`src/rtl/ui_game_pkg.sv`:
```
// ui_game_pkg: shared types and constants for the dice game flow.
//   game_state_t      - six-state game-flow encoding
//   TILE_W / DICE_W   - board position and die value widths
//   LAST_TILE_DEFAULT - goal tile index
//   PLAYER1 / PLAYER2 - encodings of the turn / winner bit
//   dice_legal()      - true for a real die face (1..6)
package ui_game_pkg;

    typedef enum logic [2:0] {
        ST_INTRO     = 3'd0,
        ST_WAIT_DICE = 3'd1,
        ST_STEP      = 3'd2,
        ST_SHOW      = 3'd3,
        ST_CHECK     = 3'd4,
        ST_WIN       = 3'd5
    } game_state_t;

    localparam int   TILE_W            = 4;
    localparam int   DICE_W            = 3;
    localparam int   LAST_TILE_DEFAULT = 15;
    localparam logic PLAYER1           = 1'b0;
    localparam logic PLAYER2           = 1'b1;

    function automatic logic dice_legal(input logic [DICE_W-1:0] v);
        return (v >= DICE_W'(1)) && (v <= DICE_W'(6));
    endfunction

endpackage

```
`src/rtl/dice_turn_sequencer_if.sv`:
```
// dice_turn_sequencer_if: bundle between the game-flow controller and its
// neighbours (dice recognition, menu, UI renderer).
//   master - side that issues start/restart/dice/turn_done and observes state
//   slave  - the sequencer itself
interface dice_turn_sequencer_if;
    import ui_game_pkg::*;

    logic              start_game;
    logic              restart;
    logic              dice_valid;
    logic [DICE_W-1:0] dice_value;
    logic              turn_done;
    logic              is_intro_state;
    logic [TILE_W-1:0] p1_pos;
    logic [TILE_W-1:0] p2_pos;
    logic              turn;
    logic              pos_valid;
    logic              winner_valid;
    logic              winner;
    logic              busy;

    modport master (
        output start_game, restart, dice_valid, dice_value, turn_done,
        input  is_intro_state, p1_pos, p2_pos, turn, pos_valid,
               winner_valid, winner, busy
    );

    modport slave (
        input  start_game, restart, dice_valid, dice_value, turn_done,
        output is_intro_state, p1_pos, p2_pos, turn, pos_valid,
               winner_valid, winner, busy
    );

endinterface

```
`src/rtl/step_timer.sv`:
```
// step_timer: loadable down-counter used for the per-tile step delay and the
// renderer handshake timeout.
//   clk, reset  - clock, synchronous active-high reset (count -> 0)
//   clear_i     - synchronous clear to 0 (idle)
//   load_i      - load load_val_i (takes priority over counting)
//   load_val_i  - value to load (terminal count arrives load_val_i+1 enabled
//                 cycles later)
//   en_i        - count down while high
//   tc_o        - high while enabled and the count is 0
module step_timer #(
    parameter int WIDTH = 4
) (
    input  logic             clk,
    input  logic             reset,
    input  logic             clear_i,
    input  logic             load_i,
    input  logic [WIDTH-1:0] load_val_i,
    input  logic             en_i,
    output logic             tc_o
);

    logic [WIDTH-1:0] cnt_q;

    always_ff @(posedge clk) begin
        if (reset) begin
            cnt_q <= '0;
        end else if (clear_i) begin
            cnt_q <= '0;
        end else if (load_i) begin
            cnt_q <= load_val_i;
        end else if (en_i && (cnt_q != '0)) begin
            cnt_q <= cnt_q - WIDTH'(1);
        end
    end

    assign tc_o = en_i && (cnt_q == '0);

endmodule

```
`src/rtl/dice_turn_sequencer.sv`:
```
// dice_turn_sequencer: two-player board-game flow controller.
// Takes a confirmed die roll, walks the active player's token one tile per
// STEP_CYCLES, pulses pos_valid to the renderer, waits for turn_done (or a
// timeout), checks for a winner and passes the turn.
//   clk, reset - clock, synchronous active-high reset
//   bus        - slave side of dice_turn_sequencer_if:
//                in : start_game, restart, dice_valid, dice_value, turn_done
//                out: is_intro_state, p1_pos, p2_pos, turn, pos_valid,
//                     winner_valid, winner, busy
module dice_turn_sequencer
    import ui_game_pkg::*;
#(
    parameter int LAST_TILE    = LAST_TILE_DEFAULT,
    parameter int STEP_CYCLES  = 12500000,
    parameter int DONE_TIMEOUT = 50000000
) (
    input  logic                  clk,
    input  logic                  reset,
    dice_turn_sequencer_if.slave  bus
);

    localparam int STEP_W = (STEP_CYCLES  > 1) ? $clog2(STEP_CYCLES)  : 1;
    localparam int TMO_W  = (DONE_TIMEOUT > 1) ? $clog2(DONE_TIMEOUT) : 1;

    localparam logic [TILE_W-1:0] LAST_POS = TILE_W'(LAST_TILE);
    localparam logic [TILE_W-1:0] PRE_LAST = TILE_W'(LAST_TILE - 1);

    game_state_t       state_q;
    logic              is_intro_q;
    logic [TILE_W-1:0] p1_pos_q;
    logic [TILE_W-1:0] p2_pos_q;
    logic              turn_q;
    logic              pos_valid_q;
    logic              winner_valid_q;
    logic              winner_q;
    logic              busy_q;
    logic [DICE_W-1:0] steps_left_q;

    logic [TILE_W-1:0] act_pos;
    logic              step_clear, step_load, step_en, step_tc;
    logic              tmo_clear, tmo_load, tmo_en, tmo_tc;

    assign act_pos = (turn_q == PLAYER2) ? p2_pos_q : p1_pos_q;

    // Both timers idle at zero outside the states that use them. The step
    // timer is held loaded in WAIT_DICE so STEP starts with a full interval,
    // and reloads itself on every terminal count. The timeout is held loaded
    // throughout STEP so it starts fresh on the first SHOW cycle.
    always_comb begin
        step_en    = (state_q == ST_STEP);
        step_clear = !((state_q == ST_WAIT_DICE) || (state_q == ST_STEP));
        step_load  = (state_q == ST_WAIT_DICE) || step_tc;
        tmo_en     = (state_q == ST_SHOW);
        tmo_clear  = !((state_q == ST_STEP) || (state_q == ST_SHOW));
        tmo_load   = (state_q == ST_STEP);
    end

    step_timer #(.WIDTH(STEP_W)) u_step_timer (
        .clk        (clk),
        .reset      (reset),
        .clear_i    (step_clear),
        .load_i     (step_load),
        .load_val_i (STEP_W'(STEP_CYCLES - 1)),
        .en_i       (step_en),
        .tc_o       (step_tc)
    );

    step_timer #(.WIDTH(TMO_W)) u_done_timer (
        .clk        (clk),
        .reset      (reset),
        .clear_i    (tmo_clear),
        .load_i     (tmo_load),
        .load_val_i (TMO_W'(DONE_TIMEOUT - 1)),
        .en_i       (tmo_en),
        .tc_o       (tmo_tc)
    );

    always_ff @(posedge clk) begin
        if (reset) begin
            state_q        <= ST_INTRO;
            is_intro_q     <= 1'b1;
            p1_pos_q       <= '0;
            p2_pos_q       <= '0;
            turn_q         <= PLAYER1;
            pos_valid_q    <= 1'b0;
            winner_valid_q <= 1'b0;
            winner_q       <= PLAYER1;
            busy_q         <= 1'b0;
            steps_left_q   <= '0;
        end else begin
            case (state_q)
                ST_INTRO: begin
                    p1_pos_q <= '0;
                    p2_pos_q <= '0;
                    turn_q   <= PLAYER1;
                    if (bus.start_game) begin
                        state_q    <= ST_WAIT_DICE;
                        is_intro_q <= 1'b0;
                    end
                end

                ST_WAIT_DICE: begin
                    if (bus.dice_valid && dice_legal(bus.dice_value)) begin
                        steps_left_q <= bus.dice_value;
                        state_q      <= ST_STEP;
                        busy_q       <= 1'b1;
                    end
                end

                ST_STEP: begin
                    if (step_tc) begin
                        // Goal check uses the pre-increment position so the
                        // 4-bit add can never wrap past the goal.
                        if (act_pos == LAST_POS) begin
                            state_q     <= ST_SHOW;
                            pos_valid_q <= 1'b1;
                        end else begin
                            if (turn_q == PLAYER2) begin
                                p2_pos_q <= p2_pos_q + TILE_W'(1);
                            end else begin
                                p1_pos_q <= p1_pos_q + TILE_W'(1);
                            end
                            steps_left_q <= steps_left_q - DICE_W'(1);
                            // Leave on the final increment so pos_valid lands
                            // in the very next cycle; remaining pips are lost
                            // once the goal is reached.
                            if ((steps_left_q == DICE_W'(1)) || (act_pos == PRE_LAST)) begin
                                state_q     <= ST_SHOW;
                                pos_valid_q <= 1'b1;
                            end
                        end
                    end
                end

                ST_SHOW: begin
                    // turn_done in the pulse cycle is a possibly stale level
                    // from the previous move and is deliberately not honoured.
                    if (pos_valid_q) begin
                        pos_valid_q <= 1'b0;
                    end else if (bus.turn_done || tmo_tc) begin
                        state_q <= ST_CHECK;
                    end
                end

                ST_CHECK: begin
                    busy_q <= 1'b0;
                    if (act_pos == LAST_POS) begin
                        winner_q       <= turn_q;
                        winner_valid_q <= 1'b1;
                        state_q        <= ST_WIN;
                    end else begin
                        turn_q  <= (turn_q == PLAYER1) ? PLAYER2 : PLAYER1;
                        state_q <= ST_WAIT_DICE;
                    end
                end

                ST_WIN: begin
                    if (bus.restart) begin
                        state_q        <= ST_INTRO;
                        is_intro_q     <= 1'b1;
                        p1_pos_q       <= '0;
                        p2_pos_q       <= '0;
                        turn_q         <= PLAYER1;
                        winner_valid_q <= 1'b0;
                        winner_q       <= PLAYER1;
                    end
                end

                default: begin
                    state_q <= ST_INTRO;
                end
            endcase
        end
    end

    assign bus.is_intro_state = is_intro_q;
    assign bus.p1_pos         = p1_pos_q;
    assign bus.p2_pos         = p2_pos_q;
    assign bus.turn           = turn_q;
    assign bus.pos_valid      = pos_valid_q;
    assign bus.winner_valid   = winner_valid_q;
    assign bus.winner         = winner_q;
    assign bus.busy           = busy_q;

endmodule

```
`src/flat_wrapper.sv`:
```
// flat-port wrapper written by rule: the top's interface ports become plain ports
module dice_turn_sequencer_flat import ui_game_pkg::*;
#(
    parameter int LAST_TILE    = LAST_TILE_DEFAULT,
    parameter int STEP_CYCLES  = 12500000,
    parameter int DONE_TIMEOUT = 50000000
)
  (clk, reset, bus_start_game, bus_restart, bus_dice_valid, bus_dice_value, bus_turn_done, bus_is_intro_state, bus_p1_pos, bus_p2_pos, bus_turn, bus_pos_valid, bus_winner_valid, bus_winner, bus_busy);
  dice_turn_sequencer_if bus_i ();
  input  logic clk;
  input  logic reset;
  input wire logic [$bits(bus_i.start_game)-1:0] bus_start_game;
  input wire logic [$bits(bus_i.restart)-1:0] bus_restart;
  input wire logic [$bits(bus_i.dice_valid)-1:0] bus_dice_valid;
  input wire logic [$bits(bus_i.dice_value)-1:0] bus_dice_value;
  input wire logic [$bits(bus_i.turn_done)-1:0] bus_turn_done;
  output wire logic [$bits(bus_i.is_intro_state)-1:0] bus_is_intro_state;
  output wire logic [$bits(bus_i.p1_pos)-1:0] bus_p1_pos;
  output wire logic [$bits(bus_i.p2_pos)-1:0] bus_p2_pos;
  output wire logic [$bits(bus_i.turn)-1:0] bus_turn;
  output wire logic [$bits(bus_i.pos_valid)-1:0] bus_pos_valid;
  output wire logic [$bits(bus_i.winner_valid)-1:0] bus_winner_valid;
  output wire logic [$bits(bus_i.winner)-1:0] bus_winner;
  output wire logic [$bits(bus_i.busy)-1:0] bus_busy;
  assign bus_i.start_game = bus_start_game;
  assign bus_i.restart = bus_restart;
  assign bus_i.dice_valid = bus_dice_valid;
  assign bus_i.dice_value = bus_dice_value;
  assign bus_i.turn_done = bus_turn_done;
  assign bus_is_intro_state = bus_i.is_intro_state;
  assign bus_p1_pos = bus_i.p1_pos;
  assign bus_p2_pos = bus_i.p2_pos;
  assign bus_turn = bus_i.turn;
  assign bus_pos_valid = bus_i.pos_valid;
  assign bus_winner_valid = bus_i.winner_valid;
  assign bus_winner = bus_i.winner;
  assign bus_busy = bus_i.busy;
  dice_turn_sequencer #(.LAST_TILE(LAST_TILE), .STEP_CYCLES(STEP_CYCLES), .DONE_TIMEOUT(DONE_TIMEOUT)) u_core (.clk(clk), .reset(reset), .bus(bus_i));
endmodule
```
`config.mk`:
```
export PLATFORM = asap7
export DESIGN_NAME = dice_turn_sequencer_flat
export DESIGN_NICKNAME = d
export VERILOG_FILES = /design/src/rtl/ui_game_pkg.sv /design/src/rtl/dice_turn_sequencer_if.sv /design/src/rtl/step_timer.sv /design/src/rtl/dice_turn_sequencer.sv /design/src/flat_wrapper.sv
export SDC_FILE = /design/constraint.sdc
export NUM_CORES = 1
export LEC_CHECK = 0
export BUFFER_PORTS_ARGS = -buffer_cell BUFx2_ASAP7_75t_R
export CORE_MARGIN = 1
export CORE_UTILIZATION = 45
export CORNER = WC
export CTS_CLUSTER_DIAMETER = 8
export DETAILED_ROUTE_END_ITERATION = 10
export GPL_TIMING_DRIVEN = 0
export PLACE_DENSITY_LB_ADDON = 0.05
export SETUP_SLACK_MARGIN = 15.0
export SLEW_MARGIN = 10
export SYNTH_ARGS = -nofsm -noshare
export SYNTH_HDL_FRONTEND = slang
export SYNTH_SLANG_ARGS = --single-unit
```
`constraint.sdc`:
```
# times in ps, capacitances in fF
create_clock -name clk -period 919 [get_ports clk]
set_clock_uncertainty 15 [all_clocks]
set_input_delay 0 -clock clk [delete_from_list [all_inputs] [get_ports clk]]
set_output_delay 0 -clock clk [all_outputs]
set_load 5 [all_outputs]
```
* Word-level counts from Yosys, hierarchy flattened
Index checks and enable logic that the tools add are counted.
** Storage, ports and cells
- Register bits :: 70
- Input port bits :: 9
- Output and inout bits :: 14
- Logic and storage cells :: 126
** Cells by class
- $add $sub $neg :: 5
- $lt $le $gt $ge :: 2
- Equal/unequal tests :: 20
- Multiplexer cells :: 45
- Bitwise logic cells :: 2
- Reductions and logical operators :: 38
** Operators by type and width (number)
- $mux W26 :: 2
- $mux W24 :: 2
- $mux W3 :: 12
- $mux W4 :: 8
- $logic_not A26 Y1 :: 1
- $reduce_bool A26 Y1 :: 1
- $sub A26 B1 Y26 const B :: 1
- $logic_not A24 Y1 :: 1
- $pmux W4 S3 :: 2
- $reduce_bool A24 Y1 :: 1
- $sub A24 B1 Y24 const B :: 1
- $pmux W3 S6 :: 1
- $ne A2 B2 Y1 const B :: 7
- $reduce_bool A2 Y1 :: 7
- $reduce_and A3 Y1 :: 4
- $mux W1 :: 11
- $pmux W1 S2 :: 5
- $reduce_and A5 Y1 :: 2
- $add A4 B1 Y4 const B :: 2
- $eq A4 B4 Y1 const B :: 2
- $ne A2 B1 Y1 const B :: 4
- $reduce_and A7 Y1 :: 1
- $eq A3 B1 Y1 const B :: 2
- $eq A3 B2 Y1 const B :: 2
- 16 further kinds :: 30

* Logic depth before layout (Yosys ltp)
Gate-level depths: netlist of the first run.
- Depth in word-level cells :: 7
- Gate-level depth with buffers :: 8
- Gate-level depth less buffers :: 6

* Modules after synthesis
A second synthesis of the first run with hierarchy kept.
** Unflattened totals
- Cells, all modules :: 664
- Area, all modules :: 79.694 sq um
** Modules (own cells, without submodules)
- step_timer at u_core.u_step_timer :: times used 1, cells each 246, area an instance 29.189 sq um
- step_timer at u_core.u_done_timer :: times used 1, cells each 232, area an instance 28.183 sq um
- dice_turn_sequencer :: times used 1, cells each 186, area an instance 22.322 sq um

* Worst setup path after synthesis of the first run
Ideal clock, no wire load.
- Path type :: register -> register
- Start point :: register u_core.state_q[0]
- End point :: register u_core.u_done_timer.cnt_q[17]
- Setup time :: 9.2 ps
- Arrival time :: 439.4 ps
- Data required time :: 894.8 ps
- Path slack :: 455.4 ps
- Cell stages (with the launch flop) :: 7
- Clock period less this slack :: 463.6 ps
- Path through :: DFFHQNx1 > INVx1 > AND3x1 > AND5x1 > AND5x1 > XNOR2x2 > OA21x2
** On the way
- Word-level cells in the longest chain between the ends :: 4
** Ends and longest elaborated chain
- start, declared :: RTL line dice_turn_sequencer.sv:28 : game_state_t state_q;
- start signal, assigned :: RTL line dice_turn_sequencer.sv:80 : state_q <= ST_INTRO;
- start signal, assigned :: RTL line dice_turn_sequencer.sv:97 : state_q <= ST_WAIT_DICE;
- start signal, assigned :: RTL line dice_turn_sequencer.sv:105 : state_q <= ST_STEP;
- $eq A3 B2 Y1, on equally long branches :: RTL line dice_turn_sequencer.sv:54, dice_turn_sequencer.sv:55, dice_turn_sequencer.sv:53
- $logic_or A1 B1 Y1 :: RTL line dice_turn_sequencer.sv:54 : tmo_clear = !((state_q == ST_STEP) || (state_q == ST_SHOW));
- $not A1 Y1 (no source line)
- $reduce_or A2 Y1 (no source line)
- end signal, assigned :: RTL line step_timer.sv:30 : cnt_q <= load_val_i;
- end signal, assigned :: RTL line step_timer.sv:32 : cnt_q <= cnt_q - WIDTH'(1);
- end, declared :: RTL line step_timer.sv:22 : logic [WIDTH-1:0] cnt_q;
Parallel ways exist; a longest one is shown, timed or not.
A chain may end at the register's enable or synchronous reset.

* Worst setup path in the final report of the first run
- Start point :: register u_core.state_q[0]
- End point :: register u_core.u_done_timer.cnt_q[4]
Same word-level chain as after synthesis.

==> summary.md, run 1 <==
| Metric | Value |
|---|---|
| Worst Path Required | `976 ps` |
| Max stage delay on crit path | `110 ps` |
| DRC Markers | `0` |
| CP Capture Type | `flip-flop` |
| I/O pin total | `23` |
| Worst Hold Class | `in -> reg` |
| Pre-Repair DR Iteration Count | `4` |
| Worst hold margin | `10.4 ps` |
| H-tree levels | `3` |
| Yosys top cell by area | `DFFHQNx1` |
| Post-Syn Nets | `417` |
| Crit path max-delay cell type | `DFFHQNx1` |
| F_max | `1940 MHz` |
| Placement Setup Slack | `409 ps` |
| Worst skew pair latency | `92 ps` |
| Final ANT Viol Nets | `0` |
| FF+latch count, synth | `70` |
| Cts-stage hold buffer count | `12` |
| ANT cells | `0` |
| Arrival @ worst endpoint | `573 ps` |
| Synthesized area | `55.1 um2` |
| Die Ht | `13.1 um` |
| Grt ovf | `0` |
| Drt wl/cell | `1.89 um` |
| Vias in the first global route | `3560` |
| Global-route wire length before repair | `1.65 mm` |
| Final worst-path cycle share | `56.1%` |
| YS warnings | `1` |
| CP Launch Type | `flip-flop` |
| Root Driver | `BUFx4` |
| Max_slew headroom | `62.6%` |
| Buffers on Ports | `22` |
| Final hold vios | `0` |
| Setup Buffers After CTS | `0` |
| RSZ-0062 raised after global routing | `false` |
| Setup Viol. Count Final | `0` |
| Initial core utilization | `46.3%` |
| CTS resizes | `0` |
| Row cnt | `40` |
| Hpwl dp | `715 um` |
| Worst-path clk slew | `33 ps` |
| Post-Synthesis Cells | `408` |
| Top cells by area, synth | `DFFHQNx1, XNOR2x2, OA21x2, AND2x2, AND3x1` |
| DIE WIDTH | `13.1 um` |
| Worst setup margin | `403 ps` |
| CTS sink cnt | `70` |
| Die area | `171 um2` |
| Max-slew violations | `0` |
| Core Region | `119 um2` |
| Util after Layout | `51.6%` |
| CP Cell Sequence | `BUFx2 -> AND3x1 -> BUFx2 -> BUFx2 -> BUFx2 -> OA21x2` |
| Layout fillers | `631` |
| Slew @ Worst Pin | `120 ps` |
| Status | `completed` |
| Cell variety after synth | `32` |
| Maximum root-to-sink buffer count | `2` |
| Share of layout cells above drive strength 1 | `45.0%` |
| Register area share after synthesis | `37.1%` |
| # nets final | `462` |
| GPL Wtd Cong | `0.543` |
| GRT Total Usage | `7.67%` |
| Vias | `3754` |
| Layout area overhead | `11.5%` |
| Crit Path Category | `reg -> reg` |
| Maximum VDD drop | `2570 uV` |
| Leakage | `835 nW` |
| Crit-path max FO | `10` |
| Via density | `7.00` |
| Max-cap viol count | `0` |
| Largest net degree at the start of global routing | `11` |
| Pwr dens | `5310 nW/um2` |
| Syn Area/Cell | `0.135 um2` |
| Yosys top cell area share | `37.1%` |
| Wirelength, routed | `1.01 mm` |
| Min cycle time layout | `516 ps` |
| CTS tree | `done` |
| Setup Total Neg Slack | `0 ps` |
| Initial detailed-routing violation count | `118` |
| CTS buffer count | `9` |
| Crit path top cell by count | `BUFx2` |
-- state kept, by name, indices dropped and copies added, names as in the netlist --
name,flops
u_core.steps_left_q,3
u_core.bus.busy,1
u_core.bus.winner,1
u_core.bus.turn,1
u_core.bus.p2_pos,4
u_core.bus.pos_valid,1
u_core.bus.winner_valid,1
u_core.bus.is_intro_state,1
u_core.u_step_timer.cnt_q,24
u_core.state_q,3
u_core.u_done_timer.cnt_q,26
u_core.bus.p1_pos,4
-- final timing paths --
check / from / endpoint / slack [ps] / depth (start not counted)
min: bus_restart / u_core.bus.is_intro_state / 10 / 4
min reg2reg: u_core.u_step_timer.cnt_q[23] / u_core.u_step_timer.cnt_q[23] / 74 / 1
max reg2reg: u_core.state_q[0] / u_core.u_done_timer.cnt_q[4] / 403 / 6
max: u_core.state_q[0] / u_core.u_done_timer.cnt_q[4] / 403 / 6
-- per-layer routing --
layer	global-route usage [%]	up-vias	routed length, um
M7	0	-	0
M6	0	0	0
M5	2.09	0	23
M4	2.60	26	55
M3	15.1	132	500
M2	17.7	2074	434
M1	-	1522	-
-- metrics by stage --
stage          area (um2)  power (mW)  cells
2_1_floorplan        55.1       0.263    408
4_1_cts              61.4       0.327    536
3_3_place_gp         59.0       0.281    510
3_5_place_dp         59.0       0.281    510
6_report             61.4       0.326    536
5_1_grt              61.4       0.338    536
-- area by class of cell --
type / count / area, um2 / share of cell area, %
plain buffers: 24 / 1.90 / 3.09
inverters: 30 / 1.33 / 2.16
multi-input cells: 284 / 31.4 / 51.2
flip-flops and latches: 70 / 20.4 / 33.2
clock buffers: 14 / 1.55 / 2.52
repair buffers: 34 / 2.48 / 4.04
well taps: 80 / 2.33 / 3.80
-- cells in the mapped netlist, drive strengths merged --
cell    number
DFFHQN      70
OA21        46
XNOR2       38
INV         30
AND2        29
AND3        28
AND4        26
BUF         24
AO21        17
AOI21       16
NOR2        15
OR3         14
NAND2        9
AND5         8
AO32         6
OA211        6
OAI21        6
NAND3        5
OR2          5
OR4          3
OR5          2
AO22         1
AO33         1
AOI211       1
AOI22        1
NOR3         1
-- where the power goes --
| part | internal (mW) | switching, mW |
|---|---|---|
| registers | 0.0929 | 0.0119 |
| logic | 0.0960 | 0.0776 |
| clock network | 0.0228 | 0.0239 |
-- cells in the final DEF, fill, tap and decap left out, drive strengths merged, types with 2 or more instances in the layout --
cell / count
AOI21: 16
AND5: 8
NAND3: 5
OR2: 5
AO32: 6
OA211: 6
NOR2: 15
AND2: 29
DFFHQN: 70
OR5: 2
BUF: 72
OA21: 46
NAND2: 9
AND3: 28
AND4: 26
XNOR2: 38
INV: 30
OR4: 3
AO21: 17
OR3: 14
OAI21: 6
-- logic make-up after synthesis --
group	after synthesis	synth area share, %
xor+xnor	38	11.1
buf+inv	54	5.85
compound gates	101	19.5
simple gates	145	26.5
flops	70	37.1
-- critical path, delay by kind of cell, from the launching register on --
| family | cells | cell delay (ps) |
|---|---|---|
| DFF | 1 | 110 |
| buffers and inverters | 4 | 257 |
| AOI/OAI and AO/OA | 1 | 43 |
| and+or+nand+nor | 1 | 67 |
Power figures use the tool's default switching activity.
==> run 2: changes to the inputs <==
clock period = 440 ps   (was 919 ps; I/O delays follow)
==> summary.md, run 2 (synthesized netlist as in run 1, its figures left out) <==
| Metric | Value |
|---|---|
| Status | `finished with violations` |
| Failing checks | `setup timing` |
| Final worst-path cycle share | `102% (+46 points)` |
| Final cell count without fillers | `623 (+16%)` |
| Crit Path Category | `reg -> reg` |
| M3 WL | `560 um (+12%)` |
| CTS sink cnt | `70 (unchanged)` |
| Area taken by multi-input logic gates | `32.7 um2 (+4.2%)` |
| Dpl cells | `510 (unchanged)` |
| Root Driver | `BUFx4` |
| Switching portion of total power | `33.1% (-1.7 points)` |
| Via density | `6.70 (-4.3%)` |
| Worst skew pair latency | `94 ps (+2 ps)` |
| GRT Total Usage | `8.37% (+0.71 points)` |
| CTS tree | `done` |
| Hold endpoint | `u_core.steps_left_q[0]` |
| Die area | `171 um2 (unchanged)` |
| Crit path top cell by count | `AND4x2` |
| Wl on M2 | `483 um (+11%)` |
| Min cycle time layout | `450 ps (-65.8 ps)` |
| Pre-Repair DR Iteration Count | `3 (-1)` |
| ANT cells | `0 (unchanged)` |
| Setup Total Neg Slack | `-64.9 ps (-64.9 ps)` |
| Worst-path clk slew | `36 ps (+3 ps)` |
| Flop pwr share | `26.9% (-5.3 points)` |
| F_max | `2220 MHz (+15%)` |
| Grt ovf | `0 (unchanged)` |
| Largest register by flop count | `u_core.u_done_timer.cnt_q` |
| Hpwl dp | `723 um (+1.1%)` |
| Clock group share of total power | `16.9% (+2.6 points)` |
| Vias in the first global route | `3809 (+7.0%)` |
| Hold Path Depth | `6 (+2)` |
| DIE WIDTH | `13.1 um (unchanged)` |
| CP Cell Sequence | `AND5x1 -> AND4x2 -> AND4x2 -> AND2x2 -> XNOR2x2 -> OA21x2` |
| Buffers on Ports | `22 (unchanged)` |
| RSZ-0062 raised after global routing | `true` |
| Vias | `4174 (+11%)` |
| H-tree levels | `3 (unchanged)` |
| R2r startpoint | `u_core.u_step_timer.cnt_q[3]` |
| Pwr dens | `11100 nW/um2 (+110%)` |
| Min-delay src | `bus_dice_value[0]` |
| Slew @ Worst Pin | `113 ps (-6.58 ps)` |
| Initial detailed-routing violation count | `95 (-19%)` |
| CTS buffer count | `9 (unchanged)` |
| Total power | `0.795 mW (+140%)` |
| Largest net degree at the start of global routing | `13 (+2)` |
| GPL Wtd Cong | `0.545 (+0.28%)` |
| Setup Viol. Count Final | `12 (+12)` |
| Worst Path Required | `520 ps (-456 ps)` |
| Max-cap viol count | `0 (unchanged)` |
| Worst setup margin | `-10.1 ps (-413 ps)` |
| Final hold vios | `0 (unchanged)` |
| Comb pwr share | `56.2% (+2.7 points)` |
| Worst Hold Class | `in -> reg` |
| Row cnt | `40 (unchanged)` |
| Crit path max-delay cell type | `DFFHQNx1` |
| Final ANT Viol Nets | `0 (unchanged)` |
| DRC Markers | `0 (unchanged)` |
| Initial core utilization | `46.3% (unchanged)` |
| # nets final | `547 (+18%)` |
| Top Registers | `u_core.u_done_timer.cnt_q (26), u_core.u_step_timer.cnt_q (24)` |
| Reg-to-reg endpoint | `u_core.u_step_timer.cnt_q[13]` |
| Global-route wire length before repair | `1.81 mm (+9.3%)` |
| R2R cell count | `6 (unchanged)` |
| Leakage | `1080 nW (+29%)` |
| Arrival @ worst endpoint | `531 ps (-42 ps)` |
| Fin area | `71.3 um2 (+16%)` |
| P_int | `0.531 mW (+150%)` |
| Die Ht | `13.1 um (unchanged)` |
| Crit-path max FO | `5 (-5)` |
| Layout fillers | `628 (-0.48%)` |
| Max stage delay on crit path | `92 ps (-18 ps)` |
| Share of layout cells above drive strength 1 | `57.5% (+13 points)` |
| R2R setup slack | `-10 ps (-413 ps)` |
| Largest register FFs | `26 (unchanged)` |
| Layout area overhead | `29.5%` |
| CP Capture Type | `flip-flop` |
| I/O pin total | `23 (unchanged)` |
| Max_slew headroom | `64.7% (+2.1 points)` |
| CP Launch Type | `flip-flop` |
| Post-placement cell area | `59.6 um2 (+1.1%)` |
| Max-slew violations | `0 (unchanged)` |
| Maximum VDD drop | `5870 uV (+130%)` |
| Drt wl/cell | `1.82 um (-3.7%)` |
| Wirelength, routed | `1.13 mm (+12%)` |
| Most common cell after layout, fill and taps aside | `BUFx2` |
| Wire length on M4 | `60 um (+9.1%)` |
| Maximum root-to-sink buffer count | `2 (unchanged)` |
| Most frequent cells in the layout | `BUFx2, DFFHQNx1, OA21x2` |
| Core Region | `119 um2 (unchanged)` |
| Register area | `20.4 um2 (unchanged)` |
| Switching power | `0.263 mW (+130%)` |
-- run 2: cell type report --
| class | instances | share of cell area [%] |
|---|---|---|
| clock buffer | 14 | 3.07 |
| buffer | 19 | 3.05 |
| clock inverter | 2 | 0.245 |
| timing repair buffer | 124 | 13.8 |
| inverter | 30 | 2.00 |
| tap | 80 | 3.27 |
| multi-input combinational | 284 | 45.9 |
| sequential | 70 | 28.6 |
-- run 2: worst max path at each step --
stage,to,slack (ps),from
3_3_place_gp,u_core.steps_left_q[1],-52,u_core.u_step_timer.cnt_q[0]
5_1_grt,u_core.u_step_timer.cnt_q[13],-21,u_core.u_step_timer.cnt_q[4]
4_1_cts,u_core.u_step_timer.cnt_q[13],-14,u_core.u_step_timer.cnt_q[3]
6_report,u_core.u_step_timer.cnt_q[13],-10,u_core.u_step_timer.cnt_q[3]
2_1_floorplan,u_core.steps_left_q[1],-21,u_core.u_step_timer.cnt_q[0]
3_5_place_dp,u_core.steps_left_q[1],-52,u_core.u_step_timer.cnt_q[0]
-- run 2: what timing repair did --
action,4_1_cts,5_1_grt
gates resized for setup,37,20
setup buffers,63,23
endpoints found under the setup margin,60,58
hold endpoints to repair,12,2
pin swaps,34,38
gates cloned,1,0
hold buffers,13,2
-- run 2: power groups by stage --
| stage | combinational, mW | clock, mW | sequential, mW |
|---|---|---|---|
| 6_report | 0.447 | 0.134 | 0.213 |
| 3_5_place_dp | 0.362 | 0 | 0.226 |
| 3_3_place_gp | 0.361 | 0 | 0.226 |
| 2_1_floorplan | 0.328 | 0 | 0.222 |
| 5_1_grt | 0.465 | 0.141 | 0.215 |
| 4_1_cts | 0.419 | 0.136 | 0.214 |
-- run 2: per-layer routing --
layer | up-vias | share of wire [%] | GRT usage [%]
M3 | 145 | 49 | 16.5
M6 | 0 | 0 | 0
M1 | 1694 | - | -
M7 | - | 0 | 0
M2 | 2304 | 43 | 19.6
M4 | 31 | 5.3 | 1.86
M5 | 0 | 2.6 | 2.85
-- run 2: worst max-delay path, delay by kind of cell, from the launching register on --
family                    cells  cell delay, ps
xor gates and xnor gates      1              53
and+or+nand+nor               4             255
AOI/OAI and AO/OA             1              36
DFF                           1              92
-- run 2: metrics by stage --
stage               util [%]  hold WS [ps]  worst slack (ps)
floorplan                  -          27.7             -21.2
finish                  59.9          11.8             -10.1
global route            59.9          8.33             -21.0
detailed placement      50.1          66.8             -52.0
global placement        50.1          66.6             -51.8
CTS                     57.8         0.369             -14.0
==> run 3: changes to the inputs <==
clock period = 400 ps   (was 440 ps; I/O delays follow)
==> summary.md, run 3 (synthesized netlist as in run 1, its figures left out) <==
| Metric | Value |
|---|---|
| Status | `finished with violations` |
| Failing checks | `setup timing` |
| Leakage | `1090 nW (+1.0%)` |
| GPL Wtd Cong | `0.552 (+1.3%)` |
| I/O pin total | `23 (unchanged)` |
| Worst setup margin | `-47.6 ps (-37.5 ps)` |
| Worst hold margin | `4.58 ps (-7.25 ps)` |
| CTS buffer count | `9 (unchanged)` |
| Die area | `171 um2 (unchanged)` |
| Pwr dens | `12000 nW/um2 (+7.7%)` |
| Vias | `4183 (+0.22%)` |
| Worst-path clk slew | `34 ps (-2 ps)` |
| Pre-Repair DR Iteration Count | `4 (+1)` |
| Largest register by flop count | `u_core.u_done_timer.cnt_q` |
| Largest register FFs | `26 (unchanged)` |
| DRC Markers | `0 (unchanged)` |
| Final hold vios | `0 (unchanged)` |
| CTS tree | `done` |
| Die Ht | `13.1 um (unchanged)` |
| Row cnt | `40 (unchanged)` |
| Initial core utilization | `46.3% (unchanged)` |
| Crit-path max FO | `6 (+1)` |
| Worst skew pair latency | `94 ps (about the same)` |
| ANT cells | `0 (unchanged)` |
| RSZ-0062 raised after global routing | `true` |
| Max_slew headroom | `62.1% (-2.6 points)` |
| Final worst-path cycle share | `112% (+9.6 points)` |
| Maximum VDD drop | `7440 uV (+27%)` |
| DIE WIDTH | `13.1 um (unchanged)` |
| H-tree levels | `3 (unchanged)` |
| Grt ovf | `0 (unchanged)` |
| CTS sink cnt | `70 (unchanged)` |
| Top Registers | `u_core.u_done_timer.cnt_q (26), u_core.u_step_timer.cnt_q (24)` |
| Slew @ Worst Pin | `121 ps (+8.21 ps)` |
| Max-slew violations | `0 (unchanged)` |
| Share of layout cells above drive strength 1 | `58.2% (+0.78 points)` |
| # nets final | `550 (+0.55%)` |
| Vias in the first global route | `3898 (+2.3%)` |
| Worst Path Required | `454 ps (-67 ps)` |
| Via density | `6.68 (-0.26%)` |
| CP Cell Sequence | `AND4x1 -> AND4x2 -> AO21x2 -> AND4x2 -> BUFx3 -> NAND2x1 -> AOI21x1` |
| Min cycle time layout | `448 ps (-2.52 ps)` |
| Largest net degree at the start of global routing | `12 (-1)` |
| GRT Total Usage | `8.62% (+0.25 points)` |
| Initial detailed-routing violation count | `67 (-29%)` |
| Drt wl/cell | `1.85 um (+1.6%)` |
| Root Driver | `BUFx4` |
| Arrival @ worst endpoint | `501 ps (-29 ps)` |
| Most frequent cells in the layout | `BUFx2, DFFHQNx1, OA21x2` |
| Hpwl dp | `724 um (+0.15%)` |
| Worst Hold Class | `in -> reg` |
| CP Capture Type | `flip-flop` |
| Final ANT Viol Nets | `0 (unchanged)` |
| Crit path max-delay cell type | `DFFHQNx1` |
| Max-cap viol count | `0 (unchanged)` |
| Core Region | `119 um2 (unchanged)` |
| Maximum root-to-sink buffer count | `2 (unchanged)` |
| Total power | `0.858 mW (+8.0%)` |
| Wirelength, routed | `1.16 mm (+2.1%)` |
| Crit Path Category | `reg -> reg` |
| CP Launch Type | `flip-flop` |
| Most common cell after layout, fill and taps aside | `BUFx2` |
| Setup Viol. Count Final | `55 (+43)` |
| Crit path top cell by count | `AND4x2` |
| F_max | `2230 MHz (+0.56%)` |
| Buffers on Ports | `22 (unchanged)` |
| Layout area overhead | `29.8%` |
| Max stage delay on crit path | `96 ps (+4 ps)` |
| Global-route wire length before repair | `1.86 mm (+2.9%)` |
## run 3: final cells by class
cell class                      count  area, um2
Sequential cell                    70       20.4
Fill cell                         647       47.5
Clock buffer                       14       1.55
Timing Repair Buffer              126       9.94
Tap cell                           80       2.33
Inverter                           30       1.47
Buffer                             20       2.46
Multi-Input combinational cell    284       33.1
Clock inverter                      2      0.146
## run 3: final timing paths
path	cells after the start	end	startpoint	slack, ps
max	7	u_core.steps_left_q[2]	u_core.u_step_timer.cnt_q[0]	-48
min	4	u_core.steps_left_q[0]	reset	5
max reg2reg	7	u_core.steps_left_q[2]	u_core.u_step_timer.cnt_q[0]	-48
min reg2reg	1	u_core.u_step_timer.cnt_q[23]	u_core.u_step_timer.cnt_q[23]	75
## run 3: routing by layer
metal	wire length, um	global-route usage (%)	up-vias	share of wire [%]
M5	26	2.36	0	2.2
M2	473	19.8	2290	41
M1	-	-	1700	-
M7	0	0	-	0
M4	69	2.38	30	6.0
M6	0	0	0	0
M3	589	17.4	163	51
## run 3: per-stage QoR
step / worst slack, ps / TNS (ps) / utilization (%) / instances / area, um2
floorplan: -61.2 / -1221 / - / 408 / 56.4
global placement: -93.7 / -2916 / 50.7 / 510 / 60.3
detailed placement: -94.2 / -2918 / 50.7 / 510 / 60.3
CTS: -46.2 / -1325 / 58.3 / 607 / 69.4
global route: -62.0 / -1941 / 60.1 / 626 / 71.5
finish: -47.6 / -1376 / 60.1 / 626 / 71.5
## run 3: critical path, delay by kind of cell (launching register included)
| kind | cells | cell delay (ps) |
|---|---|---|
| buffers and inverters | 1 | 36 |
| AND/OR/NAND/NOR | 4 | 207 |
| AO/OA/AOI/OAI | 2 | 66 |
| flip-flops | 1 | 96 |
## run 3: where the power goes
| part | switching [mW] | total (mW) | internal (mW) |
|---|---|---|---|
| Clock | 0.0587 | 0.113 | 0.0539 |
| Combinational | 0.213 | 0.509 | 0.295 |
| Sequential | 0.0233 | 0.237 | 0.213 |
## run 3: what timing repair did
| item | CTS | global route |
|---|---|---|
| cloned | 1 | 0 |
| setup buffers | 73 | 19 |
| pin swaps | 47 | 33 |
| hold buffers | 11 | 0 |
| setup endpoints to repair | 65 | 64 |
| gates resized for setup | 43 | 13 |
| endpoints found under the hold margin | 11 | 0 |
